`src/rtl/ks10_spi_pkg.sv`:
```
// Shared definitions for the SPI serial engines.
package ks10_spi_pkg;

   typedef enum logic [1:0] {
      IDLE = 2'd0,
      LOW  = 2'd1,
      HIGH = 2'd2,
      DONE = 2'd3
   } spi_state_e;

   localparam logic SPI_IDLE_MOSI = 1'b1;
   localparam int   SPI_DIVW_DEF  = 8;

endpackage

```
`src/rtl/spi_halfper_cnt.sv`:
```
// Loadable half-period down-counter. It holds at zero and does not wrap.
module spi_halfper_cnt #(
   parameter int W = 8
) (
   input  logic         clk,
   input  logic         rst_n,
   input  logic         load_i,
   input  logic [W-1:0] load_val_i,
   output logic         zero_o
);

   logic [W-1:0] cnt_q, cnt_d;

   // Load has priority; otherwise count down and stop at zero.
   always_comb begin
      cnt_d = cnt_q;
      if (load_i) begin
         cnt_d = load_val_i;
      end else if (cnt_q != '0) begin
         cnt_d = cnt_q - 1'b1;
      end
   end

   // Counter register.
   always_ff @(posedge clk or negedge rst_n) begin
      if (!rst_n) begin
         cnt_q <= '0;
      end else begin
         cnt_q <= cnt_d;
      end
   end

   assign zero_o = (cnt_q == '0);

endmodule

```
`src/rtl/spi_sclk_engine.sv`:
```
// Byte-serial SPI master, mode 0, with a registered divided serial clock.
//
// state | meaning
// IDLE  | sclk low, mosi idle-high, waiting for start
// LOW   | sclk low half-period; rising edge samples miso
// HIGH  | sclk high half-period; falling edge presents next tx bit
// DONE  | byte complete; next edge pulses done and publishes rx_data
module spi_sclk_engine
   import ks10_spi_pkg::*;
#(
   parameter int DIVW = SPI_DIVW_DEF
) (
   input  logic            clk,
   input  logic            rst_n,
   input  logic [DIVW-1:0] div,
   input  logic            cs_req,
   input  logic            start,
   input  logic [7:0]      tx_data,
   output logic [7:0]      rx_data,
   output logic            busy,
   output logic            done,
   output logic            spi_sclk,
   output logic            spi_mosi,
   input  logic            spi_miso,
   output logic            spi_cs_n
);

   spi_state_e      state_q, state_d;
   logic [DIVW-1:0] div_q, div_d;
   logic [7:0]      tx_q, tx_d;
   logic [7:0]      rx_sr_q, rx_sr_d;
   logic [7:0]      rx_data_q, rx_data_d;
   logic [2:0]      bit_q, bit_d;
   logic            sclk_q, sclk_d;
   logic            mosi_q, mosi_d;
   logic            busy_q, busy_d;
   logic            done_q, done_d;
   logic            cs_n_q;
   logic            cnt_load;
   logic [DIVW-1:0] cnt_val;
   logic            cnt_zero;

   spi_halfper_cnt #(.W(DIVW)) u_halfper (
      .clk        (clk),
      .rst_n      (rst_n),
      .load_i     (cnt_load),
      .load_val_i (cnt_val),
      .zero_o     (cnt_zero)
   );

   // Next-state and datapath decode. A start arriving while done is still
   // high belongs to the completion cycle and is dropped, not queued.
   always_comb begin
      state_d   = state_q;
      div_d     = div_q;
      tx_d      = tx_q;
      rx_sr_d   = rx_sr_q;
      rx_data_d = rx_data_q;
      bit_d     = bit_q;
      sclk_d    = sclk_q;
      mosi_d    = mosi_q;
      busy_d    = busy_q;
      done_d    = 1'b0;
      cnt_load  = 1'b0;
      cnt_val   = div_q;
      unique case (state_q)
         IDLE: begin
            sclk_d = 1'b0;
            mosi_d = SPI_IDLE_MOSI;
            if (start && !done_q) begin
               div_d    = div;
               tx_d     = tx_data;
               bit_d    = 3'd0;
               busy_d   = 1'b1;
               mosi_d   = tx_data[7];
               cnt_load = 1'b1;
               cnt_val  = div;
               state_d  = LOW;
            end
         end
         LOW: begin
            if (cnt_zero) begin
               sclk_d   = 1'b1;
               rx_sr_d  = {rx_sr_q[6:0], spi_miso};
               cnt_load = 1'b1;
               state_d  = HIGH;
            end
         end
         HIGH: begin
            if (cnt_zero) begin
               sclk_d   = 1'b0;
               cnt_load = 1'b1;
               if (bit_q == 3'd7) begin
                  state_d = DONE;
               end else begin
                  bit_d   = bit_q + 3'd1;
                  mosi_d  = tx_q[6];
                  tx_d    = {tx_q[6:0], 1'b0};
                  state_d = LOW;
               end
            end
         end
         DONE: begin
            done_d    = 1'b1;
            busy_d    = 1'b0;
            rx_data_d = rx_sr_q;
            mosi_d    = SPI_IDLE_MOSI;
            state_d   = IDLE;
         end
         default: state_d = IDLE;
      endcase
   end

   // Transfer state and registered outputs.
   always_ff @(posedge clk or negedge rst_n) begin
      if (!rst_n) begin
         state_q   <= IDLE;
         div_q     <= '0;
         tx_q      <= 8'h00;
         rx_sr_q   <= 8'h00;
         rx_data_q <= 8'h00;
         bit_q     <= 3'd0;
         sclk_q    <= 1'b0;
         mosi_q    <= SPI_IDLE_MOSI;
         busy_q    <= 1'b0;
         done_q    <= 1'b0;
      end else begin
         state_q   <= state_d;
         div_q     <= div_d;
         tx_q      <= tx_d;
         rx_sr_q   <= rx_sr_d;
         rx_data_q <= rx_data_d;
         bit_q     <= bit_d;
         sclk_q    <= sclk_d;
         mosi_q    <= mosi_d;
         busy_q    <= busy_d;
         done_q    <= done_d;
      end
   end

   // Chip select tracks the request independently of the transfer.
   always_ff @(posedge clk or negedge rst_n) begin
      if (!rst_n) begin
         cs_n_q <= 1'b1;
      end else begin
         cs_n_q <= ~cs_req;
      end
   end

   assign rx_data  = rx_data_q;
   assign busy     = busy_q;
   assign done     = done_q;
   assign spi_sclk = sclk_q;
   assign spi_mosi = mosi_q;
   assign spi_cs_n = cs_n_q;

endmodule

```
`config.mk`:
```
export PLATFORM = ihp-sg13g2
export DESIGN_NAME = spi_sclk_engine
export DESIGN_NICKNAME = d
export VERILOG_FILES = /design/src/rtl/ks10_spi_pkg.sv /design/src/rtl/spi_halfper_cnt.sv /design/src/rtl/spi_sclk_engine.sv
export SDC_FILE = /design/constraint.sdc
export NUM_CORES = 1
export LEC_CHECK = 0
export ABC_AREA = 0
export BUFFER_PORTS_ARGS = -buffer_cell sg13g2_buf_2
export CORE_MARGIN = 25
export CORE_UTILIZATION = 30
export CTS_BUF_LIST = sg13g2_buf_8
export CTS_CLUSTER_SIZE = 6
export DETAILED_ROUTE_END_ITERATION = 6
export PLACE_DENSITY = 0.58
export SKIP_LAST_GASP = 1
export SYNTH_ARGS = -nofsm -noshare
export SYNTH_HDL_FRONTEND = slang
export SYNTH_SLANG_ARGS = --single-unit
```
`constraint.sdc`:
```
create_clock -name clk -period 1.5 [get_ports clk]
set_input_delay 0.15 -clock clk [delete_from_list [all_inputs] [get_ports clk]]
set_output_delay 0.15 -clock clk [all_outputs]
set_load 0.03 [all_outputs]
```
==> impl_metrics.yaml, run 1 <==
floorplan:
  die_h_microns: 165
  taps: 0
  fp.coreArea_sq_um: 12500
  die_area_sq_um: 27100
  start_util: 0.316
  ioPinCount: 34
  dieWidth_microns: 165
  rows: 29
synth:
  yosysUniqueCellTypes: 30
  yosysMostFrequentCell: "dfrbpq_1"
  synth_cells: 172
  synth_top_area_cell: "dfrbpq_1"
  synth_flop_cell: "dfrbpq_1"
  synthTopCellsByArea: "dfrbpq_1, mux2_1, o21ai_1"
  ys_seq_elements: 49
  synth_top_cell_area_share: 0.607
  synth_seq_area_share: 0.607
  syn-mean-instance-area_sq_um: 23.0
  synth_common_cells: "dfrbpq_1, mux2_1, o21ai_1, inv_1, nor2_1"
  yosys_warnings: 1
  syn-num-nets: 193
  synth_area_sq_um: 3950
routing:
  drc: 0
  metal3_length_microns: 2870
  routed_wl_microns: 6270
  wl_per_cell_microns: 27.0
  routed-wl-metal4_microns: 25
  metal2_length_microns: 3380
  dr.pass1.iters: 4
  drtIter0Drc: 62
  vias: 1337
  vias_per_cell: 5.76
  ant_nets: 0
clocking:
  numCtsBuffers: 9
  cts_htree_levels: 3
  cts_tree: "done"
  cts_setup_buffers: 0
  cts_resized: 0
  cts_root_buf: "buf_8"
  clk_pin_slew_worst_paths_ns: 0.03
  cts_hold_buf: 0
  cts_max_path_buffers: 2
  clock_sinks: 49
  clock_latency_ns: 0.18
critical_path:
  cp.required_ns: 1.56
  critPathMaxFanout: 8
  startpoint_type: "flip-flop"
  path_cells: "or4_1, or3_2, a22oi_1, buf_2, mux2_1"
  crit_slowest_cell: "or4_1"
  slowest_delay_ns: 0.28
  timing_worst_setup_path_type: "flip-flop to flip-flop"
  worstSetupEndpointType: "flip-flop"
  crit_arrival_ns: 1.36
  ff2ff_path_depth: 5
worst_hold_path:
  holdPathStages: 1
  hold_class: "input port to flip-flop"
placed_design:
  io_buffers: 33
  gp_congestion: 0.462
  placed_cell_area_sq_um: 4310
  hpwlAfterDp_microns: 4760
  placed_cells: 216
  place_ws_ns: 0.192
flow_run:
  maxCapViolations: 0
pwr:
  max-vdd-ir-drop_mv: 5.24
  pwr_density_cell_nw_per_um2: 900
  p_leak_nw: 519
cells_and_area:
  final_cells: 232
  drive_above_1_share: 0.224
  insertedDiodeCount: 0
  fin_util: 0.364
  final_area_sq_um: 4560
  fill_cells: 800
  area_growth_pct: 15.4
  finalNetCount: 248
timing:
  tns_ns: 0
  worst_pin_slew_ns: 0.307
  finalCriticalPeriod_ns: 1.30
  rsz0062_at_grt: "false"
  fin_ws_ns: 0.202
  fanout_violations: 0
  hold_violations: 0
  setup_viol: 0
  maxSlewViolCount: 0
  post-route-period-util: 0.865
  finClkSkew_ns: 0.00179
  relSlewSlack: 0.878
  fmax_ghz: 0.770
grt:
  first_global_vias: 1496
  grt_use_total: 0.0333
  grt_max_degree: 9
  grt_first_pass_wirelength_microns: 9530
  antenna_found_initial: 0
  gr-total-overflow: 0
run_status:
  outcome: "completed"
-- final cells by class --
class                           count  area, sq um  area share
Sequential cell                    49         2400       0.526
Timing Repair Buffer               51          437      0.0959
Inverter                           10         54.4      0.0119
Clock inverter                      7         38.1     0.00836
Multi-Input combinational cell    106         1420       0.311
Clock buffer                        9          212      0.0466
-- worst max-delay path, delay by kind of cell (launching register included) --
family                 cells  cell delay (ns)
buffers and inverters      1             0.18
flip-flops                 1             0.21
multiplexers               1             0.18
AO/OA/AOI/OAI              1             0.11
AND/OR/NAND/NOR            2             0.49
-- layout by cell type (no fill, tap or decap), types with 2 or more instances in the layout --
cell      synthesis  layout
nor2b_1           3       3
a21oi_1           4       4
nor3_1            2       2
buf_8             1       9
buf_2             3      37
a22oi_1           3       3
mux2_1           44      44
nor4_1            3       3
nor2_1            7       7
dfrbpq_1         49      49
nand2b_1          4       4
nand2_1           6       6
or2_2             2       2
inv_1            10      17
or4_1             2       2
buf_1             2      14
o21ai_1          11      11
a21o_1            4       4
-- logic make-up after synthesis --
family	count (synthesis)	synth area share
AO/OA/AOI/OAI	23	0.0592
XOR/XNOR	1	0.00367
buffers and inverters	17	0.0340
flip-flops	49	0.607
multiplexers	44	0.202
AND/OR/NAND/NOR	38	0.0937
-- where the power goes --
part | internal (W) | switching [W]
clock network | 0.000455 | 0.000329
logic | 0.000432 | 0.000357
registers | 0.00236 | 0.000173
total | 0.00325 | 0.000859
-- state kept, by name (all words and copies together), names as in the netlist --
name	cells
busy	1
spi_mosi	1
tx_q	7
state_q	2
rx_data	8
spi_sclk	1
spi_cs_n	1
rx_sr_q	8
u_halfper.cnt_q	8
done	1
div_q	8
bit_q	3
-- final timing paths --
path                                                start                      to  slack (ns)
max in group asynchronous                           rst_n  rx_data[2]$_DFFE_PN0P_        0.82
min in group asynchronous                           rst_n      div_q[2]$_DFF_PN0_        0.23
max reg2reg                u_halfper.cnt_q[4]$_DFFE_PN0P_     tx_q[4]$_DFFE_PN0P_        0.20
min reg2reg                          bit_q[2]$_DFFE_PN0P_    bit_q[2]$_DFFE_PN0P_        0.29
min                                                cs_req      spi_cs_n$_DFF_PN1_        0.06
max                        u_halfper.cnt_q[4]$_DFFE_PN0P_     tx_q[4]$_DFFE_PN0P_        0.20
-- stage by stage --
stage	hold WS [ns]	total power, W
2_1_floorplan	0.182	0.00313
3_3_place_gp	0.242	0.00334
3_5_place_dp	0.242	0.00335
4_1_cts	0.0484	0.00415
5_1_grt	0.0391	0.00432
6_report	0.0595	0.00411
-- per-layer routing --
layer,GRT usage,part of all wire
Metal5,0,0
Metal2,0.0811,0.54
Metal3,0.0550,0.46
Metal4,0,0.0040
No activity file was read; power rests on OpenSTA's default activity.
==> run 2: changes to the inputs <==
CORE_UTILIZATION = 40   (was 30)
PLACE_DENSITY = 0.71   (was 0.58)
==> run 2 against run 1 <==
  * Clock skew is essentially flat
  * Maximum frequency down 2.1%
  * Count of clock-buffer cells in the layout unchanged
  * Final cell count unchanged
  * Non-clock buffer count stayed put
  * Worst setup slack worse by 0.028 ns
  * Register-to-register slack got worse by 0.03 ns
==> impl_metrics.yaml, run 2 (synthesis results as in run 1) <==
timing:
  worst_pin_slew_ns: 0.283
  post-route-period-util: 0.884
  whs_ns: 0.0635
  fanout_violations: 0
  maxSlewViolCount: 0
  rsz0062_at_grt: "false"
  finClkSkew_ns: 0.00225
  tns_ns: 0
  relSlewSlack: 0.887
  fin_ws_ns: 0.174
  fmax_ghz: 0.754
  hold_violations: 0
  setup_viol: 0
  finalCriticalPeriod_ns: 1.33
critical_path:
  crit_slowest_cell: "or4_1"
  critPathMaxFanout: 7
  ff2ff_path_depth: 5
  path_cells: "or4_1, or3_2, a22oi_1, buf_2, mux2_1"
  crit_arrival_ns: 1.39
  worstSetupEndpointType: "flip-flop"
  startpoint_type: "flip-flop"
  r2r_end: "tx_q[2]$_DFFE_PN0P_"
  timing_worst_setup_path_type: "flip-flop to flip-flop"
  slowest_delay_ns: 0.28
  cp.required_ns: 1.56
  regToRegSetupSlack_ns: 0.17
  r2r_start: "u_halfper.cnt_q[4]$_DFFE_PN0P_"
pwr:
  max-vdd-ir-drop_mv: 5.66
  p_leak_nw: 328
  pwr_density_cell_nw_per_um2: 904
floorplan:
  fp.coreArea_sq_um: 9340
  ioPinCount: 34
  rows: 25
  taps: 0
  dieWidth_microns: 149
  die_h_microns: 149
  die_area_sq_um: 22300
  start_util: 0.423
placed_design:
  hpwlAfterDp_microns: 4730
  place_ws_ns: 0.179
  io_buffers: 33
  gp_congestion: 0.497
cells_and_area:
  multi_input_area_sq_um: 1420
  insertedDiodeCount: 0
  mostFrequentLayoutCells: "dfrbpq_1, mux2_1, buf_2"
  final_common_cell: "dfrbpq_1"
  area_growth_pct: 15.2
  fill_cells: 521
  finalNetCount: 248
  drive_above_1_share: 0.211
  register_area_sq_um: 2400
routing:
  routed_wl_microns: 6260
  ant_nets: 0
  wl_per_cell_microns: 27.0
  dr.pass1.iters: 4
  vias_per_cell: 5.97
  drc: 0
  drtIter0Drc: 73
  vias: 1385
clocking:
  cts_setup_buffers: 0
  clk_pin_slew_worst_paths_ns: 0.03
  numCtsBuffers: 9
  cts_max_path_buffers: 2
  cts_htree_levels: 3
  clock_sinks: 49
  clock_latency_ns: 0.18
  cts_root_buf: "buf_8"
  cts_tree: "done"
  cts_resized: 0
  cts_hold_buf: 0
grt:
  grt_first_pass_wirelength_microns: 9890
  grt_use_total: 0.0413
  grt_max_degree: 9
  gr-total-overflow: 0
  first_global_vias: 1536
  antenna_found_initial: 0
run_status:
  outcome: "completed"
worst_hold_path:
  hold_class: "input port to flip-flop"
  min_from: "cs_req"
  holdPathStages: 1
  hold_path_end: "spi_cs_n$_DFF_PN1_"
flow_run:
  maxCapViolations: 0
-- run 2: through the flow --
step | power [W] | cell area (sq um) | utilization | instances
6_report | 0.00412 | 4550 | 0.487 | 232
5_1_grt | 0.00431 | 4550 | 0.487 | 232
4_1_cts | 0.00415 | 4550 | 0.487 | 232
3_5_place_dp | 0.00335 | 4300 | 0.461 | 216
3_3_place_gp | 0.00331 | 4300 | 0.461 | 216
2_1_floorplan | 0.00313 | 3950 | - | 172
-- run 2: cell type report --
type / count / share of cell area
inverters: 10 / 0.0120
multi-input cells: 106 / 0.311
clock inverters: 7 / 0.00837
repair buffers: 51 / 0.0948
clock buffers: 9 / 0.0466
flip-flops and latches: 49 / 0.527
-- run 2: power by group --
part | total (W) | internal, W | switching [W]
Sequential | 0.00253 | 0.00236 | 0.000174
Clock | 0.000781 | 0.000455 | 0.000326
Combinational | 0.000802 | 0.000430 | 0.000372
Total | 0.00412 | 0.00324 | 0.000872
-- run 2: worst max-delay path by stage --
| stage | end | slack [ns] | start |
|---|---|---|---|
| CTS | tx_q[2]$_DFFE_PN0P_ | 0.18 | u_halfper.cnt_q[4]$_DFFE_PN0P_ |
| finish | tx_q[2]$_DFFE_PN0P_ | 0.17 | u_halfper.cnt_q[4]$_DFFE_PN0P_ |
| detailed placement | tx_q[2]$_DFFE_PN0P_ | 0.18 | u_halfper.cnt_q[4]$_DFFE_PN0P_ |
| global route | tx_q[2]$_DFFE_PN0P_ | 0.11 | u_halfper.cnt_q[4]$_DFFE_PN0P_ |
| global placement | tx_q[6]$_DFFE_PN0P_ | 0.21 | u_halfper.cnt_q[4]$_DFFE_PN0P_ |
| floorplan | rx_sr_q[1]$_DFFE_PN0P_ | 0.35 | u_halfper.cnt_q[4]$_DFFE_PN0P_ |
-- run 2: critical path: cells and delay by family (launching register included) --
kind / cells / cell delay, ns
flops: 1 / 0.21
buf+inv: 1 / 0.18
simple gates: 2 / 0.49
mux: 1 / 0.18
compound gates: 1 / 0.15
-- run 2: routing by layer --
metal	wire length [microns]	GRT usage
Metal2	3400	0.105
Metal4	125	0.00104
Metal3	2730	0.0636
Metal5	0	0
==> run 3: changes to the inputs <==
CELL_PAD_IN_SITES_DETAIL_PLACEMENT = 0   (was default)
CELL_PAD_IN_SITES_GLOBAL_PLACEMENT = 1   (was default)
PLACE_DENSITY = 0.8   (was 0.71)
SETUP_SLACK_MARGIN = 0.3   (was default)
==> run 3 against run 2 <==
  * Final cell count rose by 5.2%
  * Critical path depth up 1
  * Clock power down 0.8%
  * Utilization up 1.5 points
  * Critical endpoint is now spi_mosi$_DFFE_PN1P_
  * Wire length is 3.1% lower
==> impl_metrics.yaml, run 3 (synthesis results as in run 1) <==
floorplan:
  start_util: 0.423
  dieWidth_microns: 149
  ioPinCount: 34
  die_area_sq_um: 22300
  fp.coreArea_sq_um: 9340
  rows: 25
  taps: 0
  die_h_microns: 149
timing:
  fmax_ghz: 0.847
  post-route-period-util: 0.787
  rsz0062_at_grt: "true"
  relSlewSlack: 0.878
  maxSlewViolCount: 0
  finClkSkew_ns: 0.00341
  finalCriticalPeriod_ns: 1.18
  tns_ns: 0
  fanout_violations: 0
  hold_violations: 0
  setup_viol: 0
  worst_pin_slew_ns: 0.306
critical_path:
  r2r_end: "spi_mosi$_DFFE_PN1P_"
  critPathLaunch: "u_halfper.cnt_q[6]$_DFFE_PN0P_"
  r2r_start: "u_halfper.cnt_q[6]$_DFFE_PN0P_"
  worstSetupEndpointType: "flip-flop"
  cp-endpoint: "spi_mosi$_DFFE_PN1P_"
  regToRegSetupSlack_ns: 0.32
  crit_arrival_ns: 1.23
  cp.required_ns: 1.55
  critPathMaxFanout: 4
  timing_worst_setup_path_type: "flip-flop to flip-flop"
  startpoint_type: "flip-flop"
  ff2ff_path_depth: 6
grt:
  grt_use_total: 0.0395
  first_global_vias: 1511
  gr-total-overflow: 0
  grt_max_degree: 9
  antenna_found_initial: 0
  grt_first_pass_wirelength_microns: 9490
worst_hold_path:
  hold_class: "input port to flip-flop"
routing:
  drtIter0Drc: 96
  routed_wl_microns: 6070
  ant_nets: 0
  highest_layer: "Metal4"
  wl_per_cell_microns: 24.9
  metal2_length_microns: 3260
  dr.pass1.iters: 4
  routed-wl-metal4_microns: 80
  drc: 0
  metal3_length_microns: 2730
  vias_per_cell: 5.76
  vias: 1406
cells_and_area:
  finalNetCount: 260
  drive_above_1_share: 0.266
  final_area_sq_um: 4700
  final_common_cell: "mux2_1"
  mostFrequentLayoutCells: "mux2_1, dfrbpq_1, buf_2"
  insertedDiodeCount: 0
  area_growth_pct: 18.9
flow_run:
  maxCapViolations: 0
clocking:
  cts_max_path_buffers: 2
  clk_pin_slew_worst_paths_ns: 0.03
  clock_latency_ns: 0.17
  cts_htree_levels: 3
  numCtsBuffers: 9
  cts_tree: "done"
  cts_root_buf: "buf_8"
  clock_sinks: 49
  cts_hold_buf: 0
pwr:
  switching_share: 0.209
  power_switching_w: 0.000875
  max-vdd-ir-drop_mv: 6.49
  internal-power_w: 0.00331
  pwr_density_cell_nw_per_um2: 892
  p_leak_nw: 318
  p_clk_frac: 0.185
  p_comb_frac: 0.210
  p_seq_frac: 0.606
placed_design:
  io_buffers: 33
  hpwlAfterDp_microns: 4490
  placed_cell_area_sq_um: 4290
  gp_congestion: 0.490
run_status:
  outcome: "completed"
[run 3: power groups by stage]
stage	logic (W)	clock network (W)	registers, W
2_1_floorplan	0.000576	0	0.00255
3_3_place_gp	0.000776	0	0.00255
3_5_place_dp	0.000792	0	0.00254
4_1_cts	0.000818	0.000794	0.00253
5_1_grt	0.000968	0.000852	0.00257
6_report	0.000878	0.000775	0.00254
[run 3: repair_timing]
action	in CTS	in global routing
endpoints found under the setup margin	16	23
hold endpoints to repair	0	0
setup buffers	2	12
resized for setup	6	9
pin swaps	2	3
[run 3: area by class of cell]
| class | count | area, sq um |
|---|---|---|
| fill | 524 | 4650 |
| sequential | 49 | 2410 |
| multi-input combinational | 106 | 1440 |
| timing repair buffer | 63 | 544 |
| clock buffer | 9 | 212 |
| inverter | 10 | 54.4 |
| clock inverter | 7 | 38.1 |
[run 3: layer usage]
| layer | track usage | vias up |
|---|---|---|
| Metal1 | - | 782 |
| Metal3 | 0.0628 | 14 |
| Metal4 | 0 | 0 |
| Metal2 | 0.0994 | 610 |
| Metal5 | 0 | - |
[run 3: metrics by stage]
step | utilization | hold WS, ns | cells | setup slack, ns | total power, W
detailed placement | 0.460 | 0.245 | 214 | 0.216 | 0.00334
floorplan | - | 0.182 | 172 | 0.348 | 0.00313
global placement | 0.460 | 0.241 | 214 | 0.241 | 0.00332
CTS | 0.490 | 0.0598 | 232 | 0.300 | 0.00415
global route | 0.503 | 0.0465 | 244 | 0.284 | 0.00439
finish | 0.503 | 0.0658 | 244 | 0.319 | 0.00419
[run 3: worst min path at each step]
stage / startpoint / endpoint / slack (ns) / depth (start not counted)
floorplan: cs_req / spi_cs_n$_DFF_PN1_ / 0.18 / 0
global placement: cs_req / spi_cs_n$_DFF_PN1_ / 0.24 / 1
detailed placement: cs_req / spi_cs_n$_DFF_PN1_ / 0.24 / 1
CTS: cs_req / spi_cs_n$_DFF_PN1_ / 0.06 / 1
global route: cs_req / spi_cs_n$_DFF_PN1_ / 0.05 / 1
finish: cs_req / spi_cs_n$_DFF_PN1_ / 0.07 / 1
[run 3: worst max-delay path, stage by stage (launching register included)]
cell and delay, ns:
dfrbpq_2 0.19, or4_1 0.25, buf_1 0.10, buf_1 0.07
nor4_2 0.17, mux2_1 0.20, o21ai_1 0.07
